This design was run with modified .lib files in place of the original ASAP7 PDK's. Gate delays, capacitances and power were changed (see the excerpt below), so these are not the results of the original ASAP7. The PDK's .lef, .gds and wire RC files are unchanged.

==> config.mk <==
export PLATFORM = asap7
export DESIGN_NAME = axis_sample_gen
export DESIGN_NICKNAME = d
export VERILOG_FILES = /design/src/rtl/axis_sample_gen.sv
export SDC_FILE = /design/constraint.sdc
export NUM_CORES = 1
export LEC_CHECK = 0
export BUFFER_PORTS_ARGS = -buffer_cell BUFx2_ASAP7_75t_R
export CORE_ASPECT_RATIO = 1.2
export CORE_MARGIN = 2
export CORE_UTILIZATION = 60
export CORNER = TC
export DETAILED_ROUTE_END_ITERATION = 6
export GPL_TIMING_DRIVEN = 1
export PLACE_DENSITY = 0.86
export SLEW_MARGIN = 0
export SYNTH_ARGS = -nofsm -noshare
export SYNTH_HDL_FRONTEND = slang
export SYNTH_SLANG_ARGS = --single-unit
export TC_NLDM_LIB_FILES = /design/modified/asap7sc7p5t_AO_RVT_TT_nldm_211120.lib /design/modified/asap7sc7p5t_INVBUF_RVT_TT_nldm_220122.lib /design/modified/asap7sc7p5t_OA_RVT_TT_nldm_211120.lib /design/modified/asap7sc7p5t_SIMPLE_RVT_TT_nldm_211120.lib /design/modified/asap7sc7p5t_SEQ_RVT_TT_nldm_220123.lib
==> constraint.sdc <==
# times in ps, capacitances in fF
create_clock -name sys_clk -period 322 [get_ports sys_clk]
set_input_delay 16.1 -clock sys_clk [delete_from_list [all_inputs] [get_ports sys_clk]]
set_output_delay 16.1 -clock sys_clk [all_outputs]
set_load 5 [all_outputs]
==> src/rtl/axis_sample_gen.sv <==
// AXI-Stream ramp source: one packet of base + i*step samples per accepted start.
// Define AXIS_SAMPLE_GEN_SUM_EN to add the gen_sum running-total output.
module axis_sample_gen #(
  parameter int DATA_WIDTH = 64,
  parameter int LEN_WIDTH  = 16
) (
  input  logic                  sys_clk,
  input  logic                  sys_rst,
  input  logic                  gen_start,
  input  logic [LEN_WIDTH-1:0]  gen_len,
  input  logic [DATA_WIDTH-1:0] gen_base,
  input  logic [DATA_WIDTH-1:0] gen_step,
  output logic                  gen_busy,
  output logic                  gen_done,
`ifdef AXIS_SAMPLE_GEN_SUM_EN
  output logic [DATA_WIDTH-1:0] gen_sum,
`endif
  output logic                  m_axis_tvalid,
  input  logic                  m_axis_tready,
  output logic [DATA_WIDTH-1:0] m_axis_tdata,
  output logic                  m_axis_tlast
);

  localparam logic [1:0] IDLE = 2'd0;
  localparam logic [1:0] SEND = 2'd1;
  localparam logic [1:0] DONE = 2'd2;

  logic [1:0]            state_q, state_d;
  logic [LEN_WIDTH-1:0]  len_q, len_d;
  logic [LEN_WIDTH-1:0]  idx_q, idx_d;
  logic [DATA_WIDTH-1:0] step_q, step_d;
  logic [DATA_WIDTH-1:0] tdata_q, tdata_d;
  logic                  tvalid_q, tvalid_d;
  logic                  tlast_q, tlast_d;
  logic                  busy_q, busy_d;
  logic                  done_q, done_d;
  logic [LEN_WIDTH-1:0]  idxNext;
  logic [LEN_WIDTH-1:0]  lenLast;
  logic                  beatXfer;

  assign idxNext  = idx_q + LEN_WIDTH'(1);
  assign lenLast  = len_q - LEN_WIDTH'(1);
  assign beatXfer = tvalid_q && m_axis_tready;

  // DONE is the last busy cycle; the done pulse is registered on leaving it.
  always_comb begin
    state_d  = state_q;
    len_d    = len_q;
    idx_d    = idx_q;
    step_d   = step_q;
    tdata_d  = tdata_q;
    tvalid_d = tvalid_q;
    tlast_d  = tlast_q;
    busy_d   = busy_q;
    done_d   = 1'b0;
    case (state_q)
      IDLE: begin
        if (gen_start) begin
          len_d  = gen_len;
          step_d = gen_step;
          idx_d  = '0;
          busy_d = 1'b1;
          if (gen_len != '0) begin
            state_d  = SEND;
            tvalid_d = 1'b1;
            tdata_d  = gen_base;
            tlast_d  = (gen_len == LEN_WIDTH'(1));
          end else begin
            state_d = DONE;
          end
        end
      end
      SEND: begin
        if (beatXfer) begin
          if (tlast_q) begin
            state_d  = DONE;
            tvalid_d = 1'b0;
            tlast_d  = 1'b0;
            tdata_d  = '0;
          end else begin
            tdata_d = tdata_q + step_q;
            idx_d   = idxNext;
            tlast_d = (idxNext == lenLast);
          end
        end
      end
      DONE: begin
        state_d = IDLE;
        busy_d  = 1'b0;
        done_d  = 1'b1;
      end
      default: begin
        state_d  = IDLE;
        tvalid_d = 1'b0;
        tlast_d  = 1'b0;
        tdata_d  = '0;
        busy_d   = 1'b0;
      end
    endcase
  end

  always_ff @(posedge sys_clk or posedge sys_rst) begin
    if (sys_rst) begin
      state_q  <= IDLE;
      len_q    <= '0;
      idx_q    <= '0;
      step_q   <= '0;
      tdata_q  <= '0;
      tvalid_q <= 1'b0;
      tlast_q  <= 1'b0;
      busy_q   <= 1'b0;
      done_q   <= 1'b0;
    end else begin
      state_q  <= state_d;
      len_q    <= len_d;
      idx_q    <= idx_d;
      step_q   <= step_d;
      tdata_q  <= tdata_d;
      tvalid_q <= tvalid_d;
      tlast_q  <= tlast_d;
      busy_q   <= busy_d;
      done_q   <= done_d;
    end
  end

`ifdef AXIS_SAMPLE_GEN_SUM_EN
  logic [DATA_WIDTH-1:0] sum_q, sum_d;

  // Running total of transferred beats, restarted by every accepted start.
  always_comb begin
    sum_d = sum_q;
    if (state_q == IDLE && gen_start) begin
      sum_d = '0;
    end else if (state_q == SEND && beatXfer) begin
      sum_d = sum_q + tdata_q;
    end
  end

  always_ff @(posedge sys_clk or posedge sys_rst) begin
    if (sys_rst) begin
      sum_q <= '0;
    end else begin
      sum_q <= sum_d;
    end
  end

  assign gen_sum = sum_q;
`endif

  assign gen_busy      = busy_q;
  assign gen_done      = done_q;
  assign m_axis_tvalid = tvalid_q;
  assign m_axis_tdata  = tdata_q;
  assign m_axis_tlast  = tlast_q;

endmodule
==> asap7_excerpts/config.mk <==
# Some lines of asap7/config.mk
# The design's config.mk overrides what is set with ?=.
export DONT_USE_CELLS          = *x1p*_ASAP7* *xp*_ASAP7*
export DONT_USE_CELLS          += SDF* ICG*
export IO_PLACER_H             ?= M4
export IO_PLACER_V             ?= M5
export MIN_ROUTING_LAYER       ?= M2
export MIN_CLK_ROUTING_LAYER   ?= M4
export MAX_ROUTING_LAYER       ?= M7
==> asap7_excerpts/tech.lef <==
# Some lines of asap7/lef/asap7_tech_1x_201209.lef
LAYER M1
  TYPE ROUTING ;
  DIRECTION VERTICAL ;
  PITCH 0.036 ;
  WIDTH 0.018 ;
END M1
LAYER M2
  TYPE ROUTING ;
  DIRECTION HORIZONTAL ;
  WIDTH 0.018 ;
  PITCH 0.045 0.036 ;
END M2
LAYER M3
  TYPE ROUTING ;
  DIRECTION VERTICAL ;
  PITCH 0.036 ;
  WIDTH 0.018 ;
END M3
LAYER M4
  TYPE ROUTING ;
  DIRECTION HORIZONTAL ;
  PITCH 0.048 ;
  WIDTH 0.024 ;
END M4
LAYER M5
  TYPE ROUTING ;
  DIRECTION VERTICAL ;
  PITCH 0.048 ;
  WIDTH 0.024 ;
END M5
LAYER M6
  TYPE ROUTING ;
  DIRECTION HORIZONTAL ;
  PITCH 0.064 ;
  WIDTH 0.032 ;
END M6
LAYER M7
  TYPE ROUTING ;
  DIRECTION VERTICAL ;
  PITCH 0.064 ;
  WIDTH 0.032 ;
  TYPE ROUTING ;
  DIRECTION VERTICAL ;
END M7
# Some lines of asap7/lef/asap7sc7p5t_28_R_1x_220121a.lef
SITE asap7sc7p5t
  CLASS CORE ;
  SIZE 0.054 BY 0.270 ;
END asap7sc7p5t
==> asap7_excerpts/setRC.tcl <==
# Some lines of asap7/setRC.tcl
# kohm/um and fF/um, for estimates until the routed wires are extracted.
set_layer_rc -layer M2 -resistance 4.62311E-02 -capacitance 1.84542E-01
set_layer_rc -layer M3 -resistance 3.63251E-02 -capacitance 1.53955E-01
set_layer_rc -layer M4 -resistance 2.03083E-02 -capacitance 1.89434E-01
set_layer_rc -layer M5 -resistance 1.93005E-02 -capacitance 1.71593E-01
set_layer_rc -layer M6 -resistance 1.18619E-02 -capacitance 1.76146E-01
set_layer_rc -layer M7 -resistance 1.25311E-02 -capacitance 1.47030E-01
set_wire_rc -signal -resistance 3.23151E-02 -capacitance 1.73323E-01
set_wire_rc -clock -resistance 5.13971E-02 -capacitance 1.44549E-01
==> asap7_excerpts/modified/cells.lib <==
/* modified .lib (not the original values) */
/* An excerpt, not the whole library; the values are the modified ones that the flow read. Cells:
   for some kinds of gate, the type with the most instances after synthesis of the first run. It
   also covers part of the worst setup path after synthesis of the first run. Delay tables are given
   for some arcs of that path, cut to the rows and columns near its slews and loads. Of an arc's
   conditions, only those that set its delay on the path are kept. Further tables are examples, with
   their first few index points only. Units and nominal conditions, the same in each file, are given
   once. Other cells, attributes and tables are omitted. */
/* /design/modified/asap7sc7p5t_AO_RVT_TT_nldm_211120.lib (modified) */
library (asap7sc7p5t_AO_RVT_TT_nldm_211120) {
  delay_model : table_lookup;
  capacitive_load_unit (1,ff);
  leakage_power_unit : "1pW";
  time_unit : "1ps";
  voltage_unit : "1V";
  input_threshold_pct_fall : 50;
  input_threshold_pct_rise : 50;
  nom_voltage : 0.7;
  output_threshold_pct_fall : 50;
  output_threshold_pct_rise : 50;
  slew_lower_threshold_pct_fall : 10;
  slew_lower_threshold_pct_rise : 10;
  slew_upper_threshold_pct_fall : 90;
  slew_upper_threshold_pct_rise : 90;
  lu_table_template (delay_template_7x7_x1) {
    variable_1 : input_net_transition;
    variable_2 : total_output_net_capacitance;
  }
  cell (AO21x1_ASAP7_75t_R) {
    area : 0.08748;
    leakage_power () {
      value : 86.1464;
    }
    pin (Y) {
      direction : output;
      function : "(A1 * A2) + (B)";
      timing () {
        related_pin : "A1";
        timing_sense : positive_unate;
        timing_type : combinational;
        cell_rise (delay_template_7x7_x1) {
          index_1 ("5, 10");
          index_2 ("0.72, 1.44");
          values ( \
            "9.92881, 11.8776", \
            "10.5886, 12.5364" \
          );
        }
      }
    }
    pin (A1) {
      direction : input;
      capacitance : 0.517103;
    }
    pin (A2) {
      direction : input;
      capacitance : 0.530119;
    }
    pin (B) {
      direction : input;
      capacitance : 0.530785;
    }
  }
}
/* /design/modified/asap7sc7p5t_INVBUF_RVT_TT_nldm_220122.lib (modified) */
library (asap7sc7p5t_INVBUF_RVT_TT_nldm_211120) {
  lu_table_template (delay_template_7x7_x1) {
    variable_1 : input_net_transition;
    variable_2 : total_output_net_capacitance;
  }
  power_lut_template (power_template_7x7_x1) {
    variable_1 : input_transition_time;
    variable_2 : total_output_net_capacitance;
  }
  cell (BUFx2_ASAP7_75t_R) {
    area : 0.0729;
    leakage_power () {
      value : 102.319;
    }
    pin (Y) {
      direction : output;
      function : "A";
      internal_power () {
        related_pin : "A";
        rise_power (power_template_7x7_x1) {
          index_1 ("5, 10");
          index_2 ("1.44, 2.88");
          values ( \
            "0.104276, 0.109262", \
            "0.102089, 0.106661" \
          );
        }
      }
    }
    pin (A) {
      direction : input;
      capacitance : 0.352624;
    }
  }
  cell (BUFx6f_ASAP7_75t_R) {
    area : 0.1458;
    pin (Y) {
      direction : output;
      function : "A";
      timing () {
        related_pin : "A";
        timing_sense : positive_unate;
        timing_type : combinational;
        cell_fall (delay_template_7x7_x1) {
          index_1 ("5, 10, 20");
          index_2 ("2.88, 5.76");
          values ( \
            "13.1603, 15.0266", \
            "14.6792, 16.547", \
            "17.6461, 19.4875" \
          );
        }
      }
    }
    pin (A) {
      direction : input;
      capacitance : 0.793894;
    }
  }
  cell (INVx1_ASAP7_75t_R) {
    area : 0.04374;
    leakage_power () {
      value : 35.2996;
    }
    pin (Y) {
      direction : output;
      function : "!A";
      timing () {
        related_pin : "A";
        timing_sense : negative_unate;
        timing_type : combinational;
        cell_rise (delay_template_7x7_x1) {
          index_1 ("5, 10");
          index_2 ("0.72, 1.44");
          values ( \
            "4.97315, 7.0857", \
            "6.26354, 8.36345" \
          );
        }
      }
    }
    pin (A) {
      direction : input;
      capacitance : 0.446348;
    }
  }
}
/* /design/modified/asap7sc7p5t_OA_RVT_TT_nldm_211120.lib (modified) */
library (asap7sc7p5t_OA_RVT_TT_nldm_211120) {
  lu_table_template (delay_template_7x7_x1) {
    variable_1 : input_net_transition;
    variable_2 : total_output_net_capacitance;
  }
  power_lut_template (power_template_7x7_x1) {
    variable_1 : input_transition_time;
    variable_2 : total_output_net_capacitance;
  }
  cell (OA21x2_ASAP7_75t_R) {
    area : 0.10206;
    leakage_power () {
      value : 124.475;
    }
    pin (Y) {
      direction : output;
      function : "(A1 * B) + (A2 * B)";
      internal_power () {
        related_pin : "B";
        when : "(!A1 * A2)";
        rise_power (power_template_7x7_x1) {
          index_1 ("5, 10, 20");
          index_2 ("1.44, 2.88");
          values ( \
            "0.113277, 0.118751", \
            "0.110862, 0.116171", \
            "0.108133, 0.110591" \
          );
        }
      }
    }
    pin (A1) {
      direction : input;
      capacitance : 0.42156;
    }
    pin (A2) {
      direction : input;
      capacitance : 0.444517;
    }
    pin (B) {
      direction : input;
      capacitance : 0.435217;
    }
  }
  cell (OA31x2_ASAP7_75t_R) {
    area : 0.2187;
    pin (Y) {
      direction : output;
      function : "(A1 * B1) + (A2 * B1) + (A3 * B1)";
      timing () {
        related_pin : "A3";
        timing_sense : positive_unate;
        timing_type : combinational;
        cell_rise (delay_template_7x7_x1) {
          index_1 ("10, 20, 40");
          index_2 ("1.44, 2.88");
          values ( \
            "18.2284, 20.934", \
            "20.2833, 22.9622", \
            "24.2627, 26.9667" \
          );
        }
      }
    }
    pin (A1) {
      direction : input;
      capacitance : 0.670135;
    }
    pin (A2) {
      direction : input;
      capacitance : 0.673601;
    }
    pin (A3) {
      direction : input;
      capacitance : 0.808366;
    }
    pin (B1) {
      direction : input;
      capacitance : 0.381368;
    }
  }
}
/* /design/modified/asap7sc7p5t_SIMPLE_RVT_TT_nldm_211120.lib (modified) */
library (asap7sc7p5t_SIMPLE_RVT_TT_nldm_211120) {
  lu_table_template (delay_template_7x7_x1) {
    variable_1 : input_net_transition;
    variable_2 : total_output_net_capacitance;
  }
  cell (AND4x1_ASAP7_75t_R) {
    area : 0.10206;
    leakage_power () {
      value : 57.1192;
    }
    pin (Y) {
      direction : output;
      function : "(A * B * C * D)";
    }
    pin (A) {
      direction : input;
      capacitance : 0.42218;
    }
    pin (B) {
      direction : input;
      capacitance : 0.39229;
    }
    pin (C) {
      direction : input;
      capacitance : 0.390006;
    }
    pin (D) {
      direction : input;
      capacitance : 0.403123;
    }
  }
  cell (AND5x1_ASAP7_75t_R) {
    area : 0.11664;
    pin (Y) {
      direction : output;
      function : "(A * B * C * D * E)";
      timing () {
        related_pin : "A";
        timing_sense : positive_unate;
        timing_type : combinational;
        cell_rise (delay_template_7x7_x1) {
          index_1 ("10, 20");
          index_2 ("5.76, 11.52, 23.04");
          values ( \
            "37.0748, 52.5968, 82.7647", \
            "38.5979, 54.1418, 84.2879" \
          );
        }
      }
    }
    pin (A) {
      direction : input;
      capacitance : 0.365972;
    }
    pin (B) {
      direction : input;
      capacitance : 0.33204;
    }
    pin (C) {
      direction : input;
      capacitance : 0.331381;
    }
    pin (D) {
      direction : input;
      capacitance : 0.332403;
    }
    pin (E) {
      direction : input;
      capacitance : 0.358567;
    }
  }
  cell (MAJx2_ASAP7_75t_R) {
    area : 0.13122;
    leakage_power () {
      value : 108.153;
    }
    pin (Y) {
      direction : output;
      function : "(A * B) + (A * C) + (B * C)";
      timing () {
        related_pin : "A";
        timing_sense : positive_unate;
        timing_type : combinational;
        cell_rise (delay_template_7x7_x1) {
          index_1 ("5, 10");
          index_2 ("1.44, 2.88");
          values ( \
            "21.1523, 24.9057", \
            "22.5922, 26.3381" \
          );
        }
      }
    }
    pin (A) {
      direction : input;
      capacitance : 0.519928;
    }
    pin (B) {
      direction : input;
      capacitance : 0.981108;
    }
    pin (C) {
      direction : input;
      capacitance : 0.834339;
    }
  }
  cell (NAND2x1_ASAP7_75t_R) {
    area : 0.08748;
    leakage_power () {
      value : 50.1795;
    }
    pin (Y) {
      direction : output;
      function : "(!A) + (!B)";
      timing () {
        related_pin : "A";
        timing_sense : negative_unate;
        timing_type : combinational;
        cell_rise (delay_template_7x7_x1) {
          index_1 ("5, 10, 20");
          index_2 ("0.72, 1.44, 2.88");
          values ( \
            "5.60363, 7.2043, 10.3263", \
            "6.52995, 8.18316, 11.2947", \
            "8.50538, 10.1274, 13.2776" \
          );
        }
      }
    }
    pin (A) {
      direction : input;
      capacitance : 0.930772;
    }
    pin (B) {
      direction : input;
      capacitance : 0.930911;
    }
  }
  cell (NOR2x1_ASAP7_75t_R) {
    area : 0.08748;
    leakage_power () {
      value : 50.8789;
    }
    pin (Y) {
      direction : output;
      function : "(!A * !B)";
      timing () {
        related_pin : "A";
        timing_sense : negative_unate;
        timing_type : combinational;
        cell_rise (delay_template_7x7_x1) {
          index_1 ("5, 10");
          index_2 ("0.72, 1.44, 2.88");
          values ( \
            "5.31779, 6.92535, 10.0923", \
            "6.17932, 7.79957, 10.9829" \
          );
        }
      }
    }
    pin (A) {
      direction : input;
      capacitance : 0.86117;
    }
    pin (B) {
      direction : input;
      capacitance : 0.874775;
    }
  }
  cell (OR2x2_ASAP7_75t_R) {
    area : 0.08748;
    leakage_power () {
      value : 99.1228;
    }
    pin (Y) {
      direction : output;
      function : "(A) + (B)";
    }
    pin (A) {
      direction : input;
      capacitance : 0.516851;
    }
    pin (B) {
      direction : input;
      capacitance : 0.531179;
    }
  }
  cell (OR4x1_ASAP7_75t_R) {
    area : 0.10206;
    pin (Y) {
      direction : output;
      function : "(A) + (B) + (C) + (D)";
      timing () {
        related_pin : "A";
        timing_sense : positive_unate;
        timing_type : combinational;
        cell_fall (delay_template_7x7_x1) {
          index_1 ("5, 10, 20");
          index_2 ("0.72, 1.44");
          values ( \
            "19.6903, 22.222", \
            "20.1775, 22.7007", \
            "21.6223, 24.151" \
          );
        }
      }
    }
    pin (A) {
      direction : input;
      capacitance : 0.608098;
    }
    pin (B) {
      direction : input;
      capacitance : 0.562892;
    }
    pin (C) {
      direction : input;
      capacitance : 0.558733;
    }
    pin (D) {
      direction : input;
      capacitance : 0.578577;
    }
  }
  cell (TIEHIx1_ASAP7_75t_R) {
    area : 0.04374;
    leakage_power () {
      value : 0.47349;
    }
    pin (H) {
      direction : output;
      function : "1";
    }
  }
  cell (XNOR2x1_ASAP7_75t_R) {
    area : 0.17496;
    pin (Y) {
      direction : output;
      function : "(A * B) + (!A * !B)";
      timing () {
        related_pin : "A";
        timing_sense : negative_unate;
        timing_type : combinational;
        when : "!B";
        cell_rise (delay_template_7x7_x1) {
          index_1 ("10, 20");
          index_2 ("0.72, 1.44");
          values ( \
            "11.1004, 13.9064", \
            "14.05, 17.1588" \
          );
        }
      }
    }
    pin (A) {
      direction : input;
      capacitance : 1.12447;
    }
    pin (B) {
      direction : input;
      capacitance : 1.1221;
    }
  }
  cell (XNOR2x2_ASAP7_75t_R) {
    area : 0.16038;
    leakage_power () {
      value : 193.96;
    }
    pin (Y) {
      direction : output;
      function : "(A * B) + (!A * !B)";
    }
    pin (A) {
      direction : input;
      capacitance : 0.719765;
    }
    pin (B) {
      direction : input;
      capacitance : 0.695858;
    }
  }
}
/* /design/modified/asap7sc7p5t_SEQ_RVT_TT_nldm_220123.lib (modified) */
library (asap7sc7p5t_SEQ_RVT_TT_nldm_220123) {
  lu_table_template (delay_template_7x7) {
    variable_1 : input_net_transition;
    variable_2 : total_output_net_capacitance;
  }
  power_lut_template (passive_power_template_7x1) {
    variable_1 : input_transition_time;
  }
  cell (DFFASRHQNx1_ASAP7_75t_R) {
    area : 0.37908;
    leakage_power () {
      value : 190.446;
    }
    pin (QN) {
      direction : output;
      function : "IQN";
      timing () {
        related_pin : "CLK";
        timing_sense : non_unate;
        timing_type : rising_edge;
        cell_fall (delay_template_7x7) {
          index_1 ("5, 10");
          index_2 ("0.72, 1.44");
          values ( \
            "28.2508, 31.3918", \
            "29.175, 32.3233" \
          );
        }
      }
    }
    pin (CLK) {
      direction : input;
      capacitance : 0.384206;
      internal_power () {
        when : "(!D * !RESETN * !SETN * !QN)";
        rise_power (passive_power_template_7x1) {
          index_1 ("5, 10");
          values ( \
            "0.307066, 0.303724" \
          );
        }
      }
    }
    pin (D) {
      direction : input;
      capacitance : 0.466194;
    }
    pin (RESETN) {
      direction : input;
      capacitance : 0.614026;
    }
    pin (SETN) {
      direction : input;
      capacitance : 0.895944;
    }
    ff (IQN,IQNN) {
      clear : "!SETN";
      clocked_on : "CLK";
      next_state : "!D";
      preset : "!RESETN";
    }
  }
}
(results with the modified .lib)
=== Cells and area after synthesis of the first run, for the excerpt's cell types ===
{| class="wikitable"
|+ Instances and area
! cell !! count !! total area (µm²)
|-
| BUFx2 || 294 || 21.433
|-
| OA21x2 || 167 || 17.044
|-
| DFFASRHQNx1 || 166 || 62.927
|-
| INVx1 || 132 || 5.774
|-
| NAND2x1 || 114 || 9.973
|-
| OR2x2 || 95 || 8.311
|-
| AO21x1 || 88 || 7.698
|-
| XNOR2x2 || 85 || 13.632
|-
| AND4x1 || 69 || 7.042
|-
| NOR2x1 || 45 || 3.937
|-
| OR4x1 || 36 || 3.674
|-
| MAJx2 || 33 || 4.330
|-
| XNOR2x1 || 9 || 1.575
|-
| OA31x2 || 6 || 1.312
|-
| AND5x1 || 6 || 0.700
|-
| BUFx6f || 3 || 0.437
|-
| TIEHIx1 || 1 || 0.044
|-
| other types (27) || 539 || 69.547
|-
| all cells || 1888 || 239.389
|}

=== Cell delays on the worst setup path before layout of the first run ===
Ideal clock, no wire load.

* Path kind: reg-to-reg
* Launch clock arrival: 0.0 ps

{| class="wikitable"
|+ Arcs
! cell !! pins !! edges !! input slew (ps) !! load capacitance (fF) !! cell delay (ps)
|-
| DFFASRHQNx1 || CLK -> QN || rise -> fall || 0.0 || 0.79 || 27.6
|-
| BUFx6f || A -> Y || fall -> fall || 11.8 || 3.39 || 15.5
|-
| OR4x1 || A -> Y || fall -> fall || 7.1 || 0.79 || 20.2
|-
| BUFx6f || A -> Y || fall -> fall || 9.0 || 5.74 || 16.2
|-
| OR5x1 || E -> Y || fall -> fall || 9.3 || 0.79 || 29.0
|-
| BUFx6f || A -> Y || fall -> fall || 10.4 || 5.01 || 16.2
|-
| OR4x2 || D -> Y || fall -> fall || 8.6 || 3.16 || 32.0
|-
| OR3x1 || C -> Y || fall -> fall || 14.6 || 2.46 || 23.5
|-
| OR3x2 || C -> Y || fall -> fall || 14.5 || 2.93 || 25.6
|-
| XNOR2x1 || A -> Y || fall -> rise || 12.3 || 0.36 || 10.3
|-
| AND5x1 || A -> Y || rise -> rise || 11.9 || 0.81 || 24.0
|-
| OA31x2 || A3 -> Y || rise -> rise || 11.5 || 0.47 || 16.7
|}

* Arrival: 257.0 ps
* Required time: 312.0 ps
* Slack: 55.0 ps

(results with the modified .lib)
==> flow_summary.json, run 1 <==
{
  "status": "complete, no violations",
  "fillers": 1702,
  "drt-initial-drc-count": 568,
  "tightest_slew_ps": 127.0,
  "fp.dieW_um": 22.23,
  "cap_violations": 0,
  "rows": 80,
  "period_needed_ps": 277.2,
  "holdCritPathClass": "in2reg",
  "worstPathMaxFanout": 9,
  "clock_sinks": 166,
  "crit_arrival_ps": 323,
  "rsz0062_at_grt": "false",
  "finClkSkew_ps": 5.840,
  "core_area_um2": 391.9,
  "layout-drive-gt1-share": 0.4965,
  "worstSkewPairLatency_ps": 60,
  "num_antenna_cells": 0,
  "ant_nets": 0,
  "hold_start": "gen_base[50]",
  "port_buffers": 215,
  "grt.total_usage": 0.1278,
  "setup.worst_path.start_class": "register",
  "grt_pass1_vias": 17695,
  "synthToLayoutAreaGrowth_pct": 14.52,
  "maxSlewViolCount": 0,
  "first_pass_iters": 4,
  "syn_area_um2": 239.4,
  "synthArstFlopShare": 1.000,
  "cts_setup_buffers": 0,
  "fin_hold_ws_ps": 1.287,
  "ys_seq_area_frac": 0.2629,
  "finalSetupViolCount": 0,
  "postLayoutCoreUtil": 0.6995,
  "synth.most_common_cell": "BUFx2",
  "nets": 2411,
  "overflow": 0,
  "synth.distinct_cells": 44,
  "grt_max_degree": 66,
  "regToRegStartpoint": "idx_q[0]",
  "clock.fmax_mhz": 3608,
  "cts_root_buf": "BUFx8",
  "yosysTopAreaCell": "DFFASRHQNx1",
  "dp_hpwl_mm": 4.669,
  "synth_warnings": 1,
  "startpoint": "idx_q[0]",
  "synthCells": 1888,
  "start_util": 0.6108,
  "avgViaCountPerCell": 8.112,
  "ys_top_cells_by_count": "BUFx2, OA21x2, DFFASRHQNx1",
  "synth_area_per_cell_um2": 0.1268,
  "vias": 19761,
  "numCtsBuffers": 17,
  "io_pins": 216,
  "die_area_um2": 575.4,
  "finalWirelength_mm": 6.327,
  "slew_headroom": 0.6031,
  "grt_first_pass_wirelength_mm": 9.579,
  "finalCritPeriodShare": 0.8608,
  "drcViolationCount": 0,
  "crit_type": "reg2reg",
  "synth_ff_type": "DFFASRHQNx1",
  "critPathRequiredTime_ps": 368,
  "ys_top_cells_by_area": "DFFASRHQNx1, BUFx2, OA21x2",
  "cts.clk_slew.worst_paths_ps": 12,
  "fin_tns_setup_ps": 0,
  "cts_max_level": 4,
  "cts_tree": "built",
  "final-hold-violation-count": 0,
  "cp-end-kind": "register",
  "wl_per_cell_um": 2.597,
  "gp_congestion": 0.6537,
  "cts.path.max_buffers": 2,
  "synth-seq-cells": 166,
  "synth_top_area_frac": 0.2629,
  "dieHeight_um": 25.88
}
-- layout by cell type, fill, tap and decap left out, types with 22 or more instances in the layout --
cell type / instances
OA21x2: 167
AO221x1: 47
INVx1: 131
OR4x1: 36
OAI21x1: 54
OR2x2: 95
AO21x1: 88
AOI21x1: 41
AND3x1: 40
AND4x1: 69
AO32x1: 29
DFFASRHQNx1: 166
NAND2x1: 114
BUFx2: 485
AND2x2: 67
TIEHIx1: 166
XOR2x2: 73
AOI211x1: 23
NOR2x1: 45
MAJx2: 33
OA211x2: 28
XNOR2x2: 85
OR3x1: 22
-- worst max-delay path: stages (launching register included) --
cell         delay, ps
DFFASRHQNx1         40
OR4x1               37
OR5x1               46
OR4x2               36
OR3x1               25
OR3x2               26
XNOR2x1             12
AND5x1              25
OA31x2              17
-- metal layers --
layer  global-route usage  vias up  wire, µm
M7                      0        -         0
M6                      0        0         8
M5                0.03662        8       249
M4                0.03676      232       865
M3                 0.2794     1878      3288
M2                 0.2663    10610      1915
M1                      -     7033         -
-- registers in the layout, indices dropped and copies added (netlist names) --
| signal | flops |
|---|---|
| gen_busy | 1 |
| gen_done | 1 |
| idx_q | 16 |
| len_q | 16 |
| m_axis_tdata | 64 |
| m_axis_tlast | 1 |
| m_axis_tvalid | 1 |
| state_q | 2 |
| step_q | 64 |
-- area by class of cell --
class                           instances  area, µm²  share of cell area
Tie cell                              166      7.261             0.02649
Clock buffer                           22      6.299             0.02298
Tap cell                              160      4.666             0.01702
Clock inverter                         10      1.983            0.007233
Multi-Input combinational cell       1281      147.8              0.5392
Inverter                              132      5.803             0.02117
Sequential cell                       166      62.93              0.2295
Timing Repair Buffer                  499      37.40              0.1364
-- final timing paths --
| kind | end | slack (ps) | depth (start not counted) |
|---|---|---|---|
| min reg2reg | m_axis_tvalid | 35 | 2 |
| max in group asynchronous | step_q[36] | 226 | 5 |
| min | m_axis_tdata[50] | 1 | 5 |
| max | m_axis_tlast | 45 | 8 |
| max reg2reg | m_axis_tlast | 45 | 8 |
| min in group asynchronous | step_q[1] | 8 | 4 |
-- stage by stage --
step / cell area [µm²] / setup WS [ps] / cells
6_report: 274.1 / 44.81 / 2436
5_1_grt: 274.1 / 39.94 / 2436
4_1_cts: 274.0 / 45.18 / 2434
3_5_place_dp: 246.2 / 49.75 / 2134
3_3_place_gp: 246.2 / 53.12 / 2134
2_1_floorplan: 246.6 / 30.37 / 2053
-- kinds of logic after synthesis --
group | count (synthesis) | share of synthesized area
AND/OR/NAND/NOR | 513 | 0.1985
adder cells (fa/ha/maj) | 33 | 0.01809
buffers and inverters | 440 | 0.1195
AO/OA/AOI/OAI | 566 | 0.2870
XOR/XNOR | 169 | 0.1139
flip-flops | 166 | 0.2629
other | 1 | 0.0001827
-- timing repair --
item,in CTS,in global routing
hold endpoints to repair,180,2
hold buffers,268,2
gates resized for setup,0,0
Power of run 1 is not shown: default switching activity piles up to over one toggle a cycle in this logic, so the estimate is an artifact.
==> run 2, diff against run 1 <==
Settings changed: SLEW_MARGIN 0 to 20.
Clock period 322 ps to 270 ps, I/O delays scaled along.
(results with the modified .lib)
==> run 2 against run 1 <==
Net effect:
- final area grew 4.1%
- wire length grew 6.1%
- via count grew 2.5%
- die area is the same
- worst setup slack lost 39 ps
- final cell count grew 3.9%
- fmax grew 4.9%
- first-iteration DRC count shrank 0.70%
- worst hold slack lost 0.074 ps
- critical path depth grew 1
- sequential cell count is the same
- critical endpoint is now m_axis_tdata[37]
- largest cell class unchanged
- highest routed layer unchanged
==> flow_summary.json, run 2 (synthesized netlist as in run 1, its figures left out) <==
{
  "crit_arrival_ps": 310,
  "start_util": 0.6108,
  "finalWirelength_mm": 6.715,
  "slew_headroom": 0.5698,
  "finClkSkew_ps": 5.600,
  "rsz0062_at_grt": "false",
  "port_buffers": 215,
  "cts.clk_slew.worst_paths_ps": 14,
  "die_area_um2": 575.4,
  "r2r_end": "m_axis_tdata[37]",
  "grt_max_degree": 66,
  "first_pass_iters": 4,
  "placedCellCount": 2193,
  "postLayoutCoreUtil": 0.7280,
  "reg2reg_depth": 9,
  "cts_root_buf": "BUFx8",
  "maxSlewViolCount": 0,
  "layout-drive-gt1-share": 0.5171,
  "fp.dieW_um": 22.23,
  "hold_start": "gen_step[53]",
  "avgViaCountPerCell": 8.000,
  "crit_type": "reg2reg",
  "dp_hpwl_mm": 4.892,
  "worstSkewPairLatency_ps": 59,
  "finalCritPeriodShare": 0.9787,
  "vias": 20249,
  "grt_first_pass_wirelength_mm": 10.13,
  "final-hold-violation-count": 0,
  "io_pins": 216,
  "core_area_um2": 391.9,
  "grt.total_usage": 0.1362,
  "startpoint": "m_axis_tdata[9]",
  "cp-end-kind": "register",
  "drt-initial-drc-count": 564,
  "fillers": 1733,
  "r2r_setup_slack_ps": 6,
  "nets": 2507,
  "clock.fmax_mhz": 3784,
  "crit_end": "m_axis_tdata[37]",
  "numCtsBuffers": 17,
  "clock_sinks": 166,
  "wl_per_cell_um": 2.653,
  "period_needed_ps": 264.3,
  "tightest_slew_ps": 137.7,
  "drcViolationCount": 0,
  "dieHeight_um": 25.88,
  "grt_pass1_vias": 18413,
  "worstPathMaxFanout": 8,
  "instances_no_fill": 2531,
  "num_antenna_cells": 0,
  "cts.path.max_buffers": 2,
  "cap_violations": 0,
  "cts_max_level": 4,
  "placed_area_um2": 254.8,
  "layout_commonest_cell": "BUFx2",
  "holdCritPathClass": "in2reg",
  "synthToLayoutAreaGrowth_pct": 19.18,
  "status": "complete, no violations",
  "fin_tns_setup_ps": 0,
  "gp_congestion": 0.6586,
  "design_area_um2": 285.3,
  "cts_tree": "built",
  "multi_input_area_um2": 147.8,
  "regToRegStartpoint": "m_axis_tdata[9]",
  "setup.worst_path.start_class": "register",
  "critPathRequiredTime_ps": 316,
  "layout_common_cells": "BUFx2, OA21x2, DFFASRHQNx1, TIEHIx1, INVx1",
  "ant_nets": 0,
  "ff_latch_area_um2": 62.93,
  "rows": 80,
  "finalSetupViolCount": 0,
  "overflow": 0
}
-- run 2: final cells by class --
cell class                 instances  share of cell area
inverter                         132             0.02034
tie                              166             0.02545
clock buffer                      20             0.02121
tap                              160             0.01635
multi-input combinational       1281              0.5181
clock inverter                    11            0.007257
sequential                       166              0.2206
timing repair buffer             595              0.1707
-- run 2: what timing repair did --
action,CTS,global route
endpoints found under the setup margin,0,1
hold buffers,306,1
endpoints found under the hold margin,311,1
setup buffers,0,0
resized for setup,0,1
-- run 2: per-layer routing --
layer | wire, µm | share of wire | track usage | up-vias
M7 | 0 | 0 | 0 | -
M6 | 2 | 0.00030 | 0 | 0
M5 | 327 | 0.049 | 0.04591 | 10
M4 | 967 | 0.14 | 0.04114 | 288
M3 | 3452 | 0.51 | 0.2984 | 1968
M2 | 1966 | 0.29 | 0.2753 | 10760
M1 | - | - | - | 7223
-- run 2: how the worst min path moves through the flow --
stage,to,slack [ps],cells after the start
floorplan,step_q[21],16,2
global placement,step_q[9],30,3
detailed placement,step_q[30],30,3
CTS,step_q[32],0.2,4
global route,step_q[49],0.06,4
finish,step_q[53],1,4
-- run 2: worst max-delay path: stages, from the launching register on --
cell and delay (ps):
DFFASRHQNx1 46, XOR2x2 41, AND4x1 25, AND3x1 17, AO21x1 21, AOI221x1 17, OA21x2 22, XOR2x2 33
AO32x1 14, AO32x1 13
-- run 2: per-stage QoR --
step / hold WS (ps) / setup WS, ps
floorplan: 15.85 / 3.028
global placement: 29.92 / 18.61
detailed placement: 30.32 / 11.68
CTS: 0.1748 / 6.977
global route: 0.06001 / 0.4781
finish: 1.213 / 5.739
Power of run 2 is left out for the same reason.
